[src/rtl/frame_fifo_rd_commit_pkg.sv]
// frame_fifo_rd_commit_pkg: pointer arithmetic helpers shared by the transactional-read FIFO.
package frame_fifo_rd_commit_pkg;

    typedef logic [15:0] ptr_w_t;

    function automatic int unsigned depth_of(input int unsigned aw);
        return 32'd1 << aw;
    endfunction

    function automatic ptr_w_t ptr_diff(input ptr_w_t a, input ptr_w_t b, input int unsigned pw);
        return (a - b) & ptr_w_t'((32'd1 << pw) - 32'd1);
    endfunction

endpackage

[src/rtl/frame_fifo_rd_commit_if.sv]
// frame_fifo_rd_commit_if: write, speculative-read and commit/rollback signals of the frame FIFO.
// FRAME_FIFO_RD_LEVEL_EN adds the wr_free/rd_avail level outputs.
interface frame_fifo_rd_commit_if #(
    parameter int DATAWIDTH = 8,
    parameter int ADDRWIDTH = 3
);
    logic [DATAWIDTH-1:0] wr_data;
    logic [DATAWIDTH-1:0] rd_data;
    logic                 we;
    logic                 re;
    logic                 commit;
    logic                 rollback;
    logic                 ovf;
    logic                 unf;
    logic                 ne;
    logic                 full;
`ifdef FRAME_FIFO_RD_LEVEL_EN
    logic [ADDRWIDTH:0]   wr_free;
    logic [ADDRWIDTH:0]   rd_avail;
`endif

    modport master (
        output wr_data, we, re, commit, rollback,
`ifdef FRAME_FIFO_RD_LEVEL_EN
        input  wr_free, rd_avail,
`endif
        input  rd_data, ovf, unf, ne, full
    );

    modport slave (
        input  wr_data, we, re, commit, rollback,
`ifdef FRAME_FIFO_RD_LEVEL_EN
        output wr_free, rd_avail,
`endif
        output rd_data, ovf, unf, ne, full
    );
endinterface

[src/rtl/frame_fifo_rd_commit_ram_sdp_reg.sv]
// ram_sdp_reg: simple dual-port RAM, one write port and one registered read port.
module ram_sdp_reg #(
    parameter int DATAWIDTH = 8,
    parameter int ADDRWIDTH = 3
) (
    input  logic                 clk,
    input  logic                 reset_l,
    input  logic                 we_i,
    input  logic [ADDRWIDTH-1:0] waddr_i,
    input  logic [DATAWIDTH-1:0] wdata_i,
    input  logic                 re_i,
    input  logic [ADDRWIDTH-1:0] raddr_i,
    output logic [DATAWIDTH-1:0] rdata_o
);
    logic [DATAWIDTH-1:0] mem_q [2**ADDRWIDTH];
    logic [DATAWIDTH-1:0] rdata_q;

    always_ff @(posedge clk) begin
        if (we_i) mem_q[waddr_i] <= wdata_i;
    end

    // Only the output register is reset; the array keeps its contents.
    always_ff @(posedge clk or negedge reset_l) begin
        if (!reset_l) rdata_q <= '0;
        else if (re_i) rdata_q <= mem_q[raddr_i];
    end

    assign rdata_o = rdata_q;
endmodule

[src/rtl/frame_fifo_rd_commit.sv]
// frame_fifo_rd_commit: FIFO with speculative pops retired by commit or rewound by rollback.
// Define FRAME_FIFO_RD_LEVEL_EN to add the wr_free/rd_avail level outputs.
module frame_fifo_rd_commit
    import frame_fifo_rd_commit_pkg::*;
#(
    parameter int DATAWIDTH = 8,
    parameter int ADDRWIDTH = 3
) (
    input logic                   clk,
    input logic                   reset_l,
    frame_fifo_rd_commit_if.slave bus
);
    localparam int PW = ADDRWIDTH + 1;
    localparam logic [PW-1:0] DEPTH = PW'(depth_of(ADDRWIDTH));

    logic [PW-1:0] wr_ptr_q, wr_ptr_d;
    logic [PW-1:0] rd_ptr_q, rd_ptr_d;
    logic [PW-1:0] rd_cmt_q, rd_cmt_d;
    logic [PW-1:0] used;
    logic          ovf_q, ovf_d;
    logic          unf_q, unf_d;
    logic          full, ne, push, pop;

    // Space is owned by the committed pointer, so speculative pops never free it.
    always_comb begin
        used     = PW'(ptr_diff(ptr_w_t'(wr_ptr_q), ptr_w_t'(rd_cmt_q), PW));
        full     = used == DEPTH;
        ne       = wr_ptr_q != rd_ptr_q;
        push     = bus.we && !full;
        pop      = bus.re && ne && !bus.rollback;
        wr_ptr_d = wr_ptr_q + PW'(push);
        rd_ptr_d = bus.rollback ? rd_cmt_q : rd_ptr_q + PW'(pop);
        rd_cmt_d = (bus.commit && !bus.rollback) ? rd_ptr_d : rd_cmt_q;
        ovf_d    = bus.we && full;
        unf_d    = bus.re && !ne && !bus.rollback;
    end

    always_ff @(posedge clk or negedge reset_l) begin
        if (!reset_l) begin
            wr_ptr_q <= '0;
            rd_ptr_q <= '0;
            rd_cmt_q <= '0;
            ovf_q    <= 1'b0;
            unf_q    <= 1'b0;
        end else begin
            wr_ptr_q <= wr_ptr_d;
            rd_ptr_q <= rd_ptr_d;
            rd_cmt_q <= rd_cmt_d;
            ovf_q    <= ovf_d;
            unf_q    <= unf_d;
        end
    end

    ram_sdp_reg #(
        .DATAWIDTH(DATAWIDTH),
        .ADDRWIDTH(ADDRWIDTH)
    ) u_ram (
        .clk    (clk),
        .reset_l(reset_l),
        .we_i   (push),
        .waddr_i(wr_ptr_q[ADDRWIDTH-1:0]),
        .wdata_i(bus.wr_data),
        .re_i   (pop),
        .raddr_i(rd_ptr_q[ADDRWIDTH-1:0]),
        .rdata_o(bus.rd_data)
    );

    assign bus.full = full;
    assign bus.ne   = ne;
    assign bus.ovf  = ovf_q;
    assign bus.unf  = unf_q;

`ifdef FRAME_FIFO_RD_LEVEL_EN
    assign bus.wr_free  = DEPTH - used;
    assign bus.rd_avail = PW'(ptr_diff(ptr_w_t'(wr_ptr_q), ptr_w_t'(rd_ptr_q), PW));
`endif
endmodule

[src/flat_wrapper.sv]
// flat-port wrapper written by rule: the top's interface ports become plain ports
module frame_fifo_rd_commit_flat import frame_fifo_rd_commit_pkg::*;
#(
    parameter int DATAWIDTH = 8,
    parameter int ADDRWIDTH = 3
)
  (clk, reset_l, bus_wr_data, bus_we, bus_re, bus_commit, bus_rollback, bus_rd_data, bus_ovf, bus_unf, bus_ne, bus_full);
  frame_fifo_rd_commit_if #(.DATAWIDTH(DATAWIDTH), .ADDRWIDTH(ADDRWIDTH)) bus_i ();
  input logic clk;
  input logic reset_l;
  input wire logic [$bits(bus_i.wr_data)-1:0] bus_wr_data;
  input wire logic [$bits(bus_i.we)-1:0] bus_we;
  input wire logic [$bits(bus_i.re)-1:0] bus_re;
  input wire logic [$bits(bus_i.commit)-1:0] bus_commit;
  input wire logic [$bits(bus_i.rollback)-1:0] bus_rollback;
  output wire logic [$bits(bus_i.rd_data)-1:0] bus_rd_data;
  output wire logic [$bits(bus_i.ovf)-1:0] bus_ovf;
  output wire logic [$bits(bus_i.unf)-1:0] bus_unf;
  output wire logic [$bits(bus_i.ne)-1:0] bus_ne;
  output wire logic [$bits(bus_i.full)-1:0] bus_full;
  assign bus_i.wr_data = bus_wr_data;
  assign bus_i.we = bus_we;
  assign bus_i.re = bus_re;
  assign bus_i.commit = bus_commit;
  assign bus_i.rollback = bus_rollback;
  assign bus_rd_data = bus_i.rd_data;
  assign bus_ovf = bus_i.ovf;
  assign bus_unf = bus_i.unf;
  assign bus_ne = bus_i.ne;
  assign bus_full = bus_i.full;
  frame_fifo_rd_commit #(.DATAWIDTH(DATAWIDTH), .ADDRWIDTH(ADDRWIDTH)) u_core (.clk(clk), .reset_l(reset_l), .bus(bus_i));
endmodule
[config.mk]
export PLATFORM = asap7
export DESIGN_NAME = frame_fifo_rd_commit_flat
export DESIGN_NICKNAME = d
export VERILOG_FILES = /design/src/rtl/frame_fifo_rd_commit_pkg.sv /design/src/rtl/frame_fifo_rd_commit_if.sv /design/src/rtl/frame_fifo_rd_commit_ram_sdp_reg.sv /design/src/rtl/frame_fifo_rd_commit.sv /design/src/flat_wrapper.sv
export SDC_FILE = /design/constraint.sdc
export NUM_CORES = 1
export LEC_CHECK = 0
export BUFFER_PORTS_ARGS = -buffer_cell BUFx4_ASAP7_75t_R
export CAP_MARGIN = 20
export CORE_ASPECT_RATIO = 1.1
export CORE_MARGIN = 2
export CORE_UTILIZATION = 35
export CORNER = TC
export DETAILED_ROUTE_END_ITERATION = 10
export PLACE_DENSITY = 0.63
export SLEW_MARGIN = 15
export SYNTH_ARGS = -nofsm -noshare
export SYNTH_HDL_FRONTEND = slang
export SYNTH_SLANG_ARGS = --single-unit
[constraint.sdc]
# times in ps, capacitances in fF
create_clock -name clk -period 560 [get_ports clk]
set_clock_uncertainty 5 [all_clocks]
set_input_delay 0 -clock clk [delete_from_list [all_inputs] [get_ports clk]]
set_output_delay 0 -clock clk [all_outputs]
set_load 2 [all_outputs]
=== After elaboration in Yosys (flattened, before gate mapping) ===
Memory sizes are Yosys's and may differ from the RTL's. A register that Yosys moved wholly into a read port is not among the register bits.
Cells that the tools add are included.

* RAM bits: 64
* Memories: 1
* Bits in registers: 14
* Logic and storage cells: 25
* Output and inout port bits: 12

{| class="wikitable"
|+ Memories
! memory !! depth !! width !! read ports !! clocked after Yosys merged registers in !! wr ports !! line !! RTL
|-
| u_core.u_ram.mem_q || 8 || 8 || 1 || 1 || 1 || frame_fifo_rd_commit_ram_sdp_reg.sv:15 || <nowiki>logic [DATAWIDTH-1:0] mem_q [2**ADDRWIDTH];</nowiki>
|}

* Add/sub/neg operators: 3
* Eq/ne operators: 2
* Reductions and logical operators: 11
* Mux-type cells: 3

{| class="wikitable"
|+ Operators by type and width
! cell !! count
|-
| 4-bit by 1-bit adder with 4-bit output || 2
|-
| 1-bit logical AND || 7
|-
| 4-bit == test, second input constant || 1
|-
| 1-bit zero test || 4
|-
| 4-bit 2-to-1 mux || 1
|-
| 4-bit != test || 1
|-
| 4-bit subtractor || 1
|-
| 1-bit 2-to-1 mux || 2
|}

=== Longest topological paths before layout ===
Gate-level depths: netlist of run 1.

* Depth after elaboration: 6
* Gate-level depth with buffers: 7
* Mapped depth without buffers: 5

=== By module ===
Synthesis of run 1 repeated with hierarchy kept, for this count alone.

* Cell total of the unflattened synthesis: 441
* Area total of the unflattened synthesis: 63.671 µm²

{| class="wikitable"
|+ By module, submodules not included
! module !! area each (µm²) !! times used !! seq. area each (µm²) !! cells an instance
|-
| ram_sdp_reg || 49.601 || 1 || 21.695 || 347
|-
| frame_fifo_rd_commit || 14.070 || 1 || 5.307 || 94
|}

=== Least setup slack after synthesis of run 1 ===
Ideal clock, no wire load.

* Path kind: flip-flop to flip-flop
* From: reg u_core.rd_ptr_q[2]
* To: reg u_core.rd_ptr_q[3]
* Data arrival time: 256.1 ps
* Period minus slack after synthesis: 283.3 ps
* Setup slack: 276.7 ps
* Cell stages (with the launch flop): 6
* Path through: DFFASRHQNx1 -> XOR2x2 -> OR4x2 -> BUFx3 -> NAND3x1 -> AND5x2

* Longest elaborated chain between the ends: 5

{| class="wikitable"
|+ RTL lines
! what !! line !! RTL
|-
| from (decl) || frame_fifo_rd_commit.sv:17 || <nowiki>logic [PW-1:0] rd_ptr_q, rd_ptr_d;</nowiki>
|-
| from (signal assigned) || frame_fifo_rd_commit.sv:47 || <nowiki>rd_ptr_q <= rd_ptr_d;</nowiki>
|-
| 4-bit != test || frame_fifo_rd_commit.sv:28 || <nowiki>ne = wr_ptr_q != rd_ptr_q;</nowiki>
|-
| 1-bit logical AND (2 in a row) || frame_fifo_rd_commit.sv:30 || <nowiki>pop = bus.re && ne && !bus.rollback;</nowiki>
|-
| 4-bit by 1-bit adder with 4-bit output (*) || frame_fifo_rd_commit.sv:32 || <nowiki>rd_ptr_d = bus.rollback ? rd_cmt_q : rd_ptr_q + PW'(pop);</nowiki>
|-
| 4-bit 2-to-1 mux (*) || frame_fifo_rd_commit.sv:32 ||
|-
| named net u_core.rd_ptr_d[3] || frame_fifo_rd_commit.sv:17 ||
|}

Mark *: on every way through the listed nets, which the timed path passes. The rest lies on a longest branch.
A chain may end at the register's enable or synchronous reset.

=== Worst setup path after layout of run 1 ===
* From: reg u_core.wr_ptr_q[1]
* To: reg u_core.wr_ptr_q[3]

* Longest elaborated chain between the ends: 5

{| class="wikitable"
|+ RTL lines
! what !! line !! RTL
|-
| from (decl) || frame_fifo_rd_commit.sv:16 || <nowiki>logic [PW-1:0] wr_ptr_q, wr_ptr_d;</nowiki>
|-
| from (signal assigned) || frame_fifo_rd_commit.sv:46 || <nowiki>wr_ptr_q <= wr_ptr_d;</nowiki>
|-
| 4-bit subtractor || frame_fifo_rd_commit_pkg.sv:11 || <nowiki>return (a - b) & ptr_w_t'((32'd1 << pw) - 32'd1);</nowiki>
|-
| 4-bit == test || frame_fifo_rd_commit.sv:27 || <nowiki>full = used == DEPTH;</nowiki>
|-
| 1-bit zero test || frame_fifo_rd_commit.sv:29 || <nowiki>push = bus.we && !full;</nowiki>
|-
| 1-bit logical AND || frame_fifo_rd_commit.sv:29 ||
|-
| 4-bit by 1-bit adder with 4-bit output (*) || frame_fifo_rd_commit.sv:31 || <nowiki>wr_ptr_d = wr_ptr_q + PW'(push);</nowiki>
|-
| named net u_core.wr_ptr_d[3] || frame_fifo_rd_commit.sv:16 ||
|}

Marks and branches as above.

==> summary.md, run 1 <==
| Metric | Value |
|---|---|
| Status | finished clean |
| Number of top-level pins | 26 |
| Vias in the first global route | between 4000 and 5000 |
| CTS H-tree depth | 3 |
| Seq/Total Area, Yosys | 41.5% |
| Num CTS Buffers | 9 |
| Max Clock Freq | 2.27 GHz |
| Drt wl/cell | roughly 2.1 um |
| Syn Inst Count | approximately 500 |
| Crit path time final | 440 ps |
| Top-count cell post-synth | INVx1 |
| Adder-cell area share of the yosys netlist | 0% |
| Clock transition at the registers of the reported paths | approximately 28 ps |
| Via Count | about 4600 |
| Count of max-cap constraint violations | 0 |
| Crit Path Max Fanout | 36 |
| Layout area overhead | 12.4% |
| Synth top area share | ~29% |
| Cts repair resizes | 0 |
| Core area | between 150 and 200 sq um |
| Die footprint | between 300 and 400 sq um |
| Initial Util | between 30% and 40% |
| Initial DRC Count | 150 |
| Switch Pwr | between 0.3 and 0.4 mW |
| Post-route ant nets | 0 |
| Largest family of logic cells by synthesized area | compound AO/OA/AOI/OAI gates |
| Post-synthesis xor/xnor area fraction | under 10% |
| Final net count | between 500 and 600 |
| Final hold viol count | 0 |
| Static Leak | between 50 and 60 nW |
| #FFs+latches synth | 86 |
| Pin count of the biggest net entering global routing | 69 |
| Final Slew Violations | 0 |
| Post-CTS Setup Bufs | 0 |
| Slew margin rel. | 26.6% |
| Yosys top cell by area | DFFHQNx1 |
| Final Wtd Congestion | about 0.55 |
| Setup TNS | 0 ps |
| # placed instances | between 600 and 700 |
| Setup crit end kind | flop |
| FP Rows | 52 |
| Final Setup Violations | 0 |
| Worst VDD drop | ~2700 uV |
| Final wirelength | 1400 um |
| GRT overflow | 0 |
| CP startpoint kind | flop |
| Commonest cells post-synth | INVx1 (78), AO21x1 (76), DFFHQNx1 (64) |
| Post-synthesis cell area | 65.0 sq um |
| CP Class | reg -> reg |
| Layout cell share with drive strength beyond 1 | between 30% and 40% |
| Worst skew pair latency | roughly 66 ps |
| Chip Width | 17.0 um |
| Synth cell types | 32 |
| Port Buffers | 25 |
| GRT Total Usage | 5.44% |
| Clk sink count | 86 |
| Die Y | around 18 um |
| Async SR Flop Fraction | about a quarter |
| Root buffer cell | BUFx4 |
| Internal power | 0.613 mW |
| Initial DRT Pass Iterations | 4 |
| Synth area leaders | DFFHQNx1 (29%), DFFASRHQNx1 (13%), AO21x1 (10%) |
| Clock Path Buffers | 2 |
| Ys Warns | 1 |
| Flop pwr share | roughly 40% |
| Worst hold path class | in -> reg |
| FILL cells | 871 |
| DRC | 0 |
| Via/cell ratio | approximately 6.8 |
| WP data required | 604 ps |
| CTS tree | done |
| Detail Placement HPWL | between 900 and 1000 um |
| CP Data Arrival Time | about 480 ps |
| RSZ-0062 raised after global routing | false |
| Compound-Gate Fraction of Synth Area | 24.7% |
| Combinational Power Share | about half |
| Simple-Gate Fraction of Synth Area | around a fifth |
| Switch share | 36.5% |
| Final critical-path share of the clock period | between 70% and 80% |
| First-pass GRT wire length | between 2000 and 2500 um |
| Clock power frac | 11.2% |
| Pwr Density | ~13000 nW/um^2 |
| Non-Filler Instances | 678 |
| Hold-fix buffer count after cts | 38 |
| # diodes | 0 |
| Top_reg_cell synth | DFFHQNx1 |
| Syn avg cell area | approximately 0.13 sq um |
| Least-Margin Pin Slew | around 240 ps |
[power by group through the flow]
stage	logic (mW)	clock network, mW	registers, mW
after floorplan	0.432	0	0.381
after global placement	0.458	0	0.396
after detailed placement	0.461	0	0.397
after CTS	0.468	0.108	0.388
after global routing	0.491	0.114	0.393
final	0.469	0.108	0.388
[worst max-delay path: stages (launching register included)]
cell and delay, ps:
DFFASRHQNx1 95, XOR2x2 40, OR4x2 96, INVx2 80, NOR2x1 61, XNOR2x2 41
[final timing paths]
path | from | to | slack [ps] | cells after the start
worst max-delay path | u_core.wr_ptr_q[1]$_DFF_PN0_ | u_core.wr_ptr_q[3]$_DFF_PN0_ | 120 | 5
worst min-delay path | bus_commit | u_core.rd_cmt_q[0]$_DFFE_PN0P_ | 4 | 4
worst max register to register | u_core.wr_ptr_q[1]$_DFF_PN0_ | u_core.wr_ptr_q[3]$_DFF_PN0_ | 120 | 5
worst min register to register | u_core.u_ram.mem_q[2][2]$_DFFE_PP_ | u_core.u_ram.mem_q[2][2]$_DFFE_PP_ | 60 | 2
max in group asynchronous | reset_l | u_core.wr_ptr_q[0]$_DFF_PN0_ | 513 | 5
min in group asynchronous | reset_l | u_core.rd_ptr_q[1]$_DFF_PN0_ | 5 | 5
[layout make-up]
| type | instances | area (sq um) | share of cell area, % |
|---|---|---|---|
| clock buffers | 12 | 1.27 | 1.73 |
| clock inverters | 4 | 0.350 | 0.479 |
| inverters | 79 | 3.47 | 4.75 |
| multi-input cells | 305 | 31.4 | 43.0 |
| flip-flops and latches | 86 | 27.0 | 36.9 |
| well taps | 104 | 3.03 | 4.15 |
| tie cells | 22 | 0.962 | 1.32 |
| repair buffers | 66 | 5.63 | 7.70 |
[cell families after synthesis]
logic type,count (synthesis)
AOI/OAI and AO/OA,150
DFF,86
buffers and inverters,111
xor gates and xnor gates,11
and+or+nand+nor,144
other,1
[layout by cell type (no fill, tap or decap), types with 2 or more instances in the layout]
cell / count
TIEHIx1: 22
BUFx2: 39
AO21x1: 76
OR4x2: 2
AND2x2: 7
DFFHQNx1: 64
OA211x2: 19
AO31x2: 4
AND4x1: 9
NOR2x1: 8
AND3x1: 45
XOR2x2: 7
XNOR2x2: 4
AOI21x1: 9
INVx3: 2
DFFASRHQNx1: 22
OR3x1: 22
INVx1: 78
NAND2x1: 38
BUFx4f: 3
BUFx4: 34
OA21x2: 34
INVx5: 2
NAND2x2: 6
OR4x1: 2
OA31x2: 8
[flip-flops by register name, indices dropped and copies added, names as in the netlist]
register              cells
u_core.wr_ptr_q           4
u_core.u_ram.mem_q       64
u_core.u_ram.rdata_o      8
u_core.rd_cmt_q           4
u_core.bus.unf            1
u_core.rd_ptr_q           4
u_core.bus.ovf            1
[through the flow]
step / hold WS [ps] / instance area, sq um / setup slack [ps] / util, % / total power [mW]
after global placement: 7.23 / 68.7 / 133 / 37.9 / 0.854
after detailed placement: 7.01 / 68.7 / 124 / 37.9 / 0.858
final: 4.47 / 73.1 / 120 / 40.4 / 0.965
after floorplan: -26.2 / 65.9 / 277 / - / 0.813
after global routing: 2.28 / 73.1 / 102 / 40.4 / 0.998
after CTS: 0.234 / 73.0 / 119 / 40.3 / 0.965
[metal layers]
| metal | vias to the layer above | global-route usage [%] | wire (um) |
|---|---|---|---|
| M6 | 0 | 0 | 0 |
| M2 | 2513 | 13.2 | 560 |
| M7 | - | 0 | 0 |
| M5 | 0 | 1.49 | 27 |
| M1 | 1789 | - | - |
| M3 | 253 | 10.7 | 696 |
| M4 | 23 | 1.02 | 116 |
Note: power is estimated with default switching activity, not from simulation.
==> run 2: changes to the inputs <==
--- a/config.mk
+++ b/config.mk
@@ -12,7 +12,7 @@
 export CORE_UTILIZATION = 35
 export CORNER = TC
 export DETAILED_ROUTE_END_ITERATION = 10
-export PLACE_DENSITY = 0.63
+export PLACE_DENSITY = 0.65
 export SLEW_MARGIN = 15
 export SYNTH_ARGS = -nofsm -noshare
 export SYNTH_HDL_FRONTEND = slang
==> constraint.sdc (replaced) <==
# times in ps, capacitances in fF
create_clock -name clk -period 369 [get_ports clk]
set_clock_uncertainty 5 [all_clocks]
set_input_delay 0 -clock clk [delete_from_list [all_inputs] [get_ports clk]]
set_output_delay 0 -clock clk [all_outputs]
set_load 2 [all_outputs]
==> summary.md, run 2 (synthesis gave the netlist of run 1 again) <==
| Metric | Value |
|---|---|
| Clock Path Buffers | 2 |
| Post-route ant nets | 0 |
| Combinational Power Share | about half |
| CTS H-tree depth | 3 |
| # placed instances | roughly 630 |
| CP Data Arrival Time | 335 ps |
| Initial DRT Pass Iterations | 4 |
| Crit Path Max Fanout | 21 |
| Pin count of the biggest net entering global routing | 69 |
| Final core utilization | between 40% and 50% |
| Cts repair resizes | 0 |
| Worst VDD drop | 4200 uV |
| Detail Placement HPWL | 934 um |
| Root buffer cell | BUFx4 |
| Pwr Density | 20100 nW/um^2 |
| Final Wtd Congestion | around 0.57 |
| Final Slew Violations | 0 |
| Switch share | 36.2% |
| Worst setup margin | 28.8 ps |
| GRT overflow | 0 |
| WP data required | 364 ps |
| FP Rows | 52 |
| FILL cells | 889 |
| First-pass GRT wire length | approximately 2200 um |
| Die Y | between 15 and 20 um |
| Vias in the first global route | between 4000 and 5000 |
| Via/cell ratio | around 6.6 |
| Clock power frac | about an eighth |
| Worst-case reg-to-reg path depth | 5 |
| Final critical-path share of the clock period | 92.2% |
| Num CTS Buffers | 9 |
| Final Setup Violations | 0 |
| Chip Width | approximately 17 um |
| Cell Area, Placed | 69.2 sq um |
| Initial Util | between 30% and 40% |
| Final net count | a little under 600 |
| CTS tree | done |
| Most common cell after layout, fill and taps aside | INVx1 |
| Status | finished clean |
| Flop2flop setup slack | 30 ps |
| DRC | 0 |
| Initial DRC Count | around 140 |
| Final instance area | 74.3 sq um |
| Worst skew pair latency | roughly 67 ps |
| Count of max-cap constraint violations | 0 |
| Internal power | 0.954 mW |
| CP Class | reg -> out |
| Die footprint | slightly above 300 sq um |
| Critical path's largest stage delay | around 91 ps |
| Dpl ws | between 30 and 40 ps |
| Switch Pwr | ~0.54 mW |
| Final wirelength | 1380 um |
| Non-Filler Instances | just under 700 |
| Slowest cell on the critical path | DFFASRHQNx1 |
| Core area | approximately 180 sq um |
| Static Leak | 57.5 nW |
| Worst reg2reg path endpoint | u_core.wr_ptr_q[3]$_DFF_PN0_ |
| Layout area overhead | 14.2% |
| Slew margin rel. | between 50% and 60% |
| Reg2reg start | u_core.wr_ptr_q[2]$_DFF_PN0_ |
| Worst hold path class | in -> async |
| Largest register FFs | 64 |
| Critical-path cell list | XOR2x2 > OR4x2 > INVx2 > BUFx4 |
| Number of top-level pins | 26 |
| Via Count | 4526 |
| GRT Total Usage | under 10% |
| Setup TNS | 0 ps |
| Clk sink count | between 80 and 90 |
| Crit path time final | about 340 ps |
| Reg with most FFs | u_core.u_ram.mem_q |
| Max Clock Freq | 2.94 GHz |
| # diodes | 0 |
| Layout cell share with drive strength beyond 1 | roughly a third |
| Drt wl/cell | roughly 2.0 um |
| Flop pwr share | between 30% and 40% |
| Port Buffers | 25 |
| Most frequent cells in the layout | INVx1 (78), AO21x1 (76), DFFHQNx1 (64), AND3x1 (45), BUFx2 (42) |
| Final hold viol count | 0 |
| Post-CTS Setup Bufs | 0 |
| Least-Margin Pin Slew | approximately 150 ps |
| RSZ-0062 raised after global routing | false |
| Clock transition at the registers of the reported paths | ~29 ps |
| Setup crit end kind | output pin |
| CP startpoint kind | flop |
==> run 2: cell types whose count changed in the layout (fill, tap and decap cells not counted) <==
cell,delta
BUFx3,+4
BUFx2,+3
BUFx4f,-3
BUFx24,+1
BUFx6f,+1
CKINVDCx6p67,+1
INVx5,-1
INVx6,+1
==> run 2: area by class of cell <==
class	instances	area, sq um	area share, %
clock buffer	11	1.43	1.92
clock inverter	5	0.714	0.962
inverter	79	3.47	4.67
multi-input combinational	305	31.4	42.3
sequential	86	27.0	36.3
tap	104	3.03	4.08
tie	22	0.962	1.30
timing repair buffer	73	6.27	8.44
==> run 2: repair_timing <==
item,in CTS,in global routing
hold endpoints to repair,99,1
hold buffers,40,1
endpoints found under the setup margin,0,0
==> run 2: power by group through the flow <==
stage / sequential, mW / combinational [mW] / clock [mW]
2_1_floorplan: 0.578 / 0.655 / 0
3_3_place_gp: 0.592 / 0.708 / 0
3_5_place_dp: 0.594 / 0.714 / 0
4_1_cts: 0.581 / 0.726 / 0.190
5_1_grt: 0.589 / 0.761 / 0.198
6_report: 0.580 / 0.726 / 0.188
==> run 2: stage by stage <==
| step | total power, mW | hold slack [ps] |
|---|---|---|
| CTS | 1.50 | 1.49 |
| global route | 1.55 | 3.84 |
| detailed placement | 1.31 | 6.78 |
| global placement | 1.30 | 6.78 |
| floorplan | 1.23 | -26.2 |
| finish | 1.49 | 5.66 |
==> run 2: worst max-delay path by stage <==
stage | slack [ps] | startpoint | to | cells past startpoint
detailed placement | 39 | u_core.wr_ptr_q[2]$_DFF_PN0_ | u_core.wr_ptr_q[3]$_DFF_PN0_ | 5
finish | 29 | u_core.wr_ptr_q[2]$_DFF_PN0_ | bus_full | 4
floorplan | 86 | u_core.rd_ptr_q[2]$_DFF_PN0_ | u_core.rd_ptr_q[3]$_DFF_PN0_ | 5
global placement | 42 | u_core.wr_ptr_q[2]$_DFF_PN0_ | u_core.wr_ptr_q[3]$_DFF_PN0_ | 5
CTS | 27 | u_core.wr_ptr_q[2]$_DFF_PN0_ | bus_full | 4
global route | 16 | u_core.wr_ptr_q[2]$_DFF_PN0_ | bus_full | 4
==> run 2: critical path: cells and delay by family, from the launching register on <==
kind                      cells  cell delay [ps]
DFF                           1               91
buffers and inverters         2               85
and+or+nand+nor               1               52
xor gates and xnor gates      1               38
==> run 2: layer usage <==
layer,wire length (um),GRT usage [%],part of all wire [%],up-vias
M1,-,-,-,1803
M7,0,0,0,-
M6,0,0,0,0
M3,666,10.3,48,216
M4,114,1.25,8.3,21
M2,568,13.3,41,2486
M5,27,1.52,2.0,0
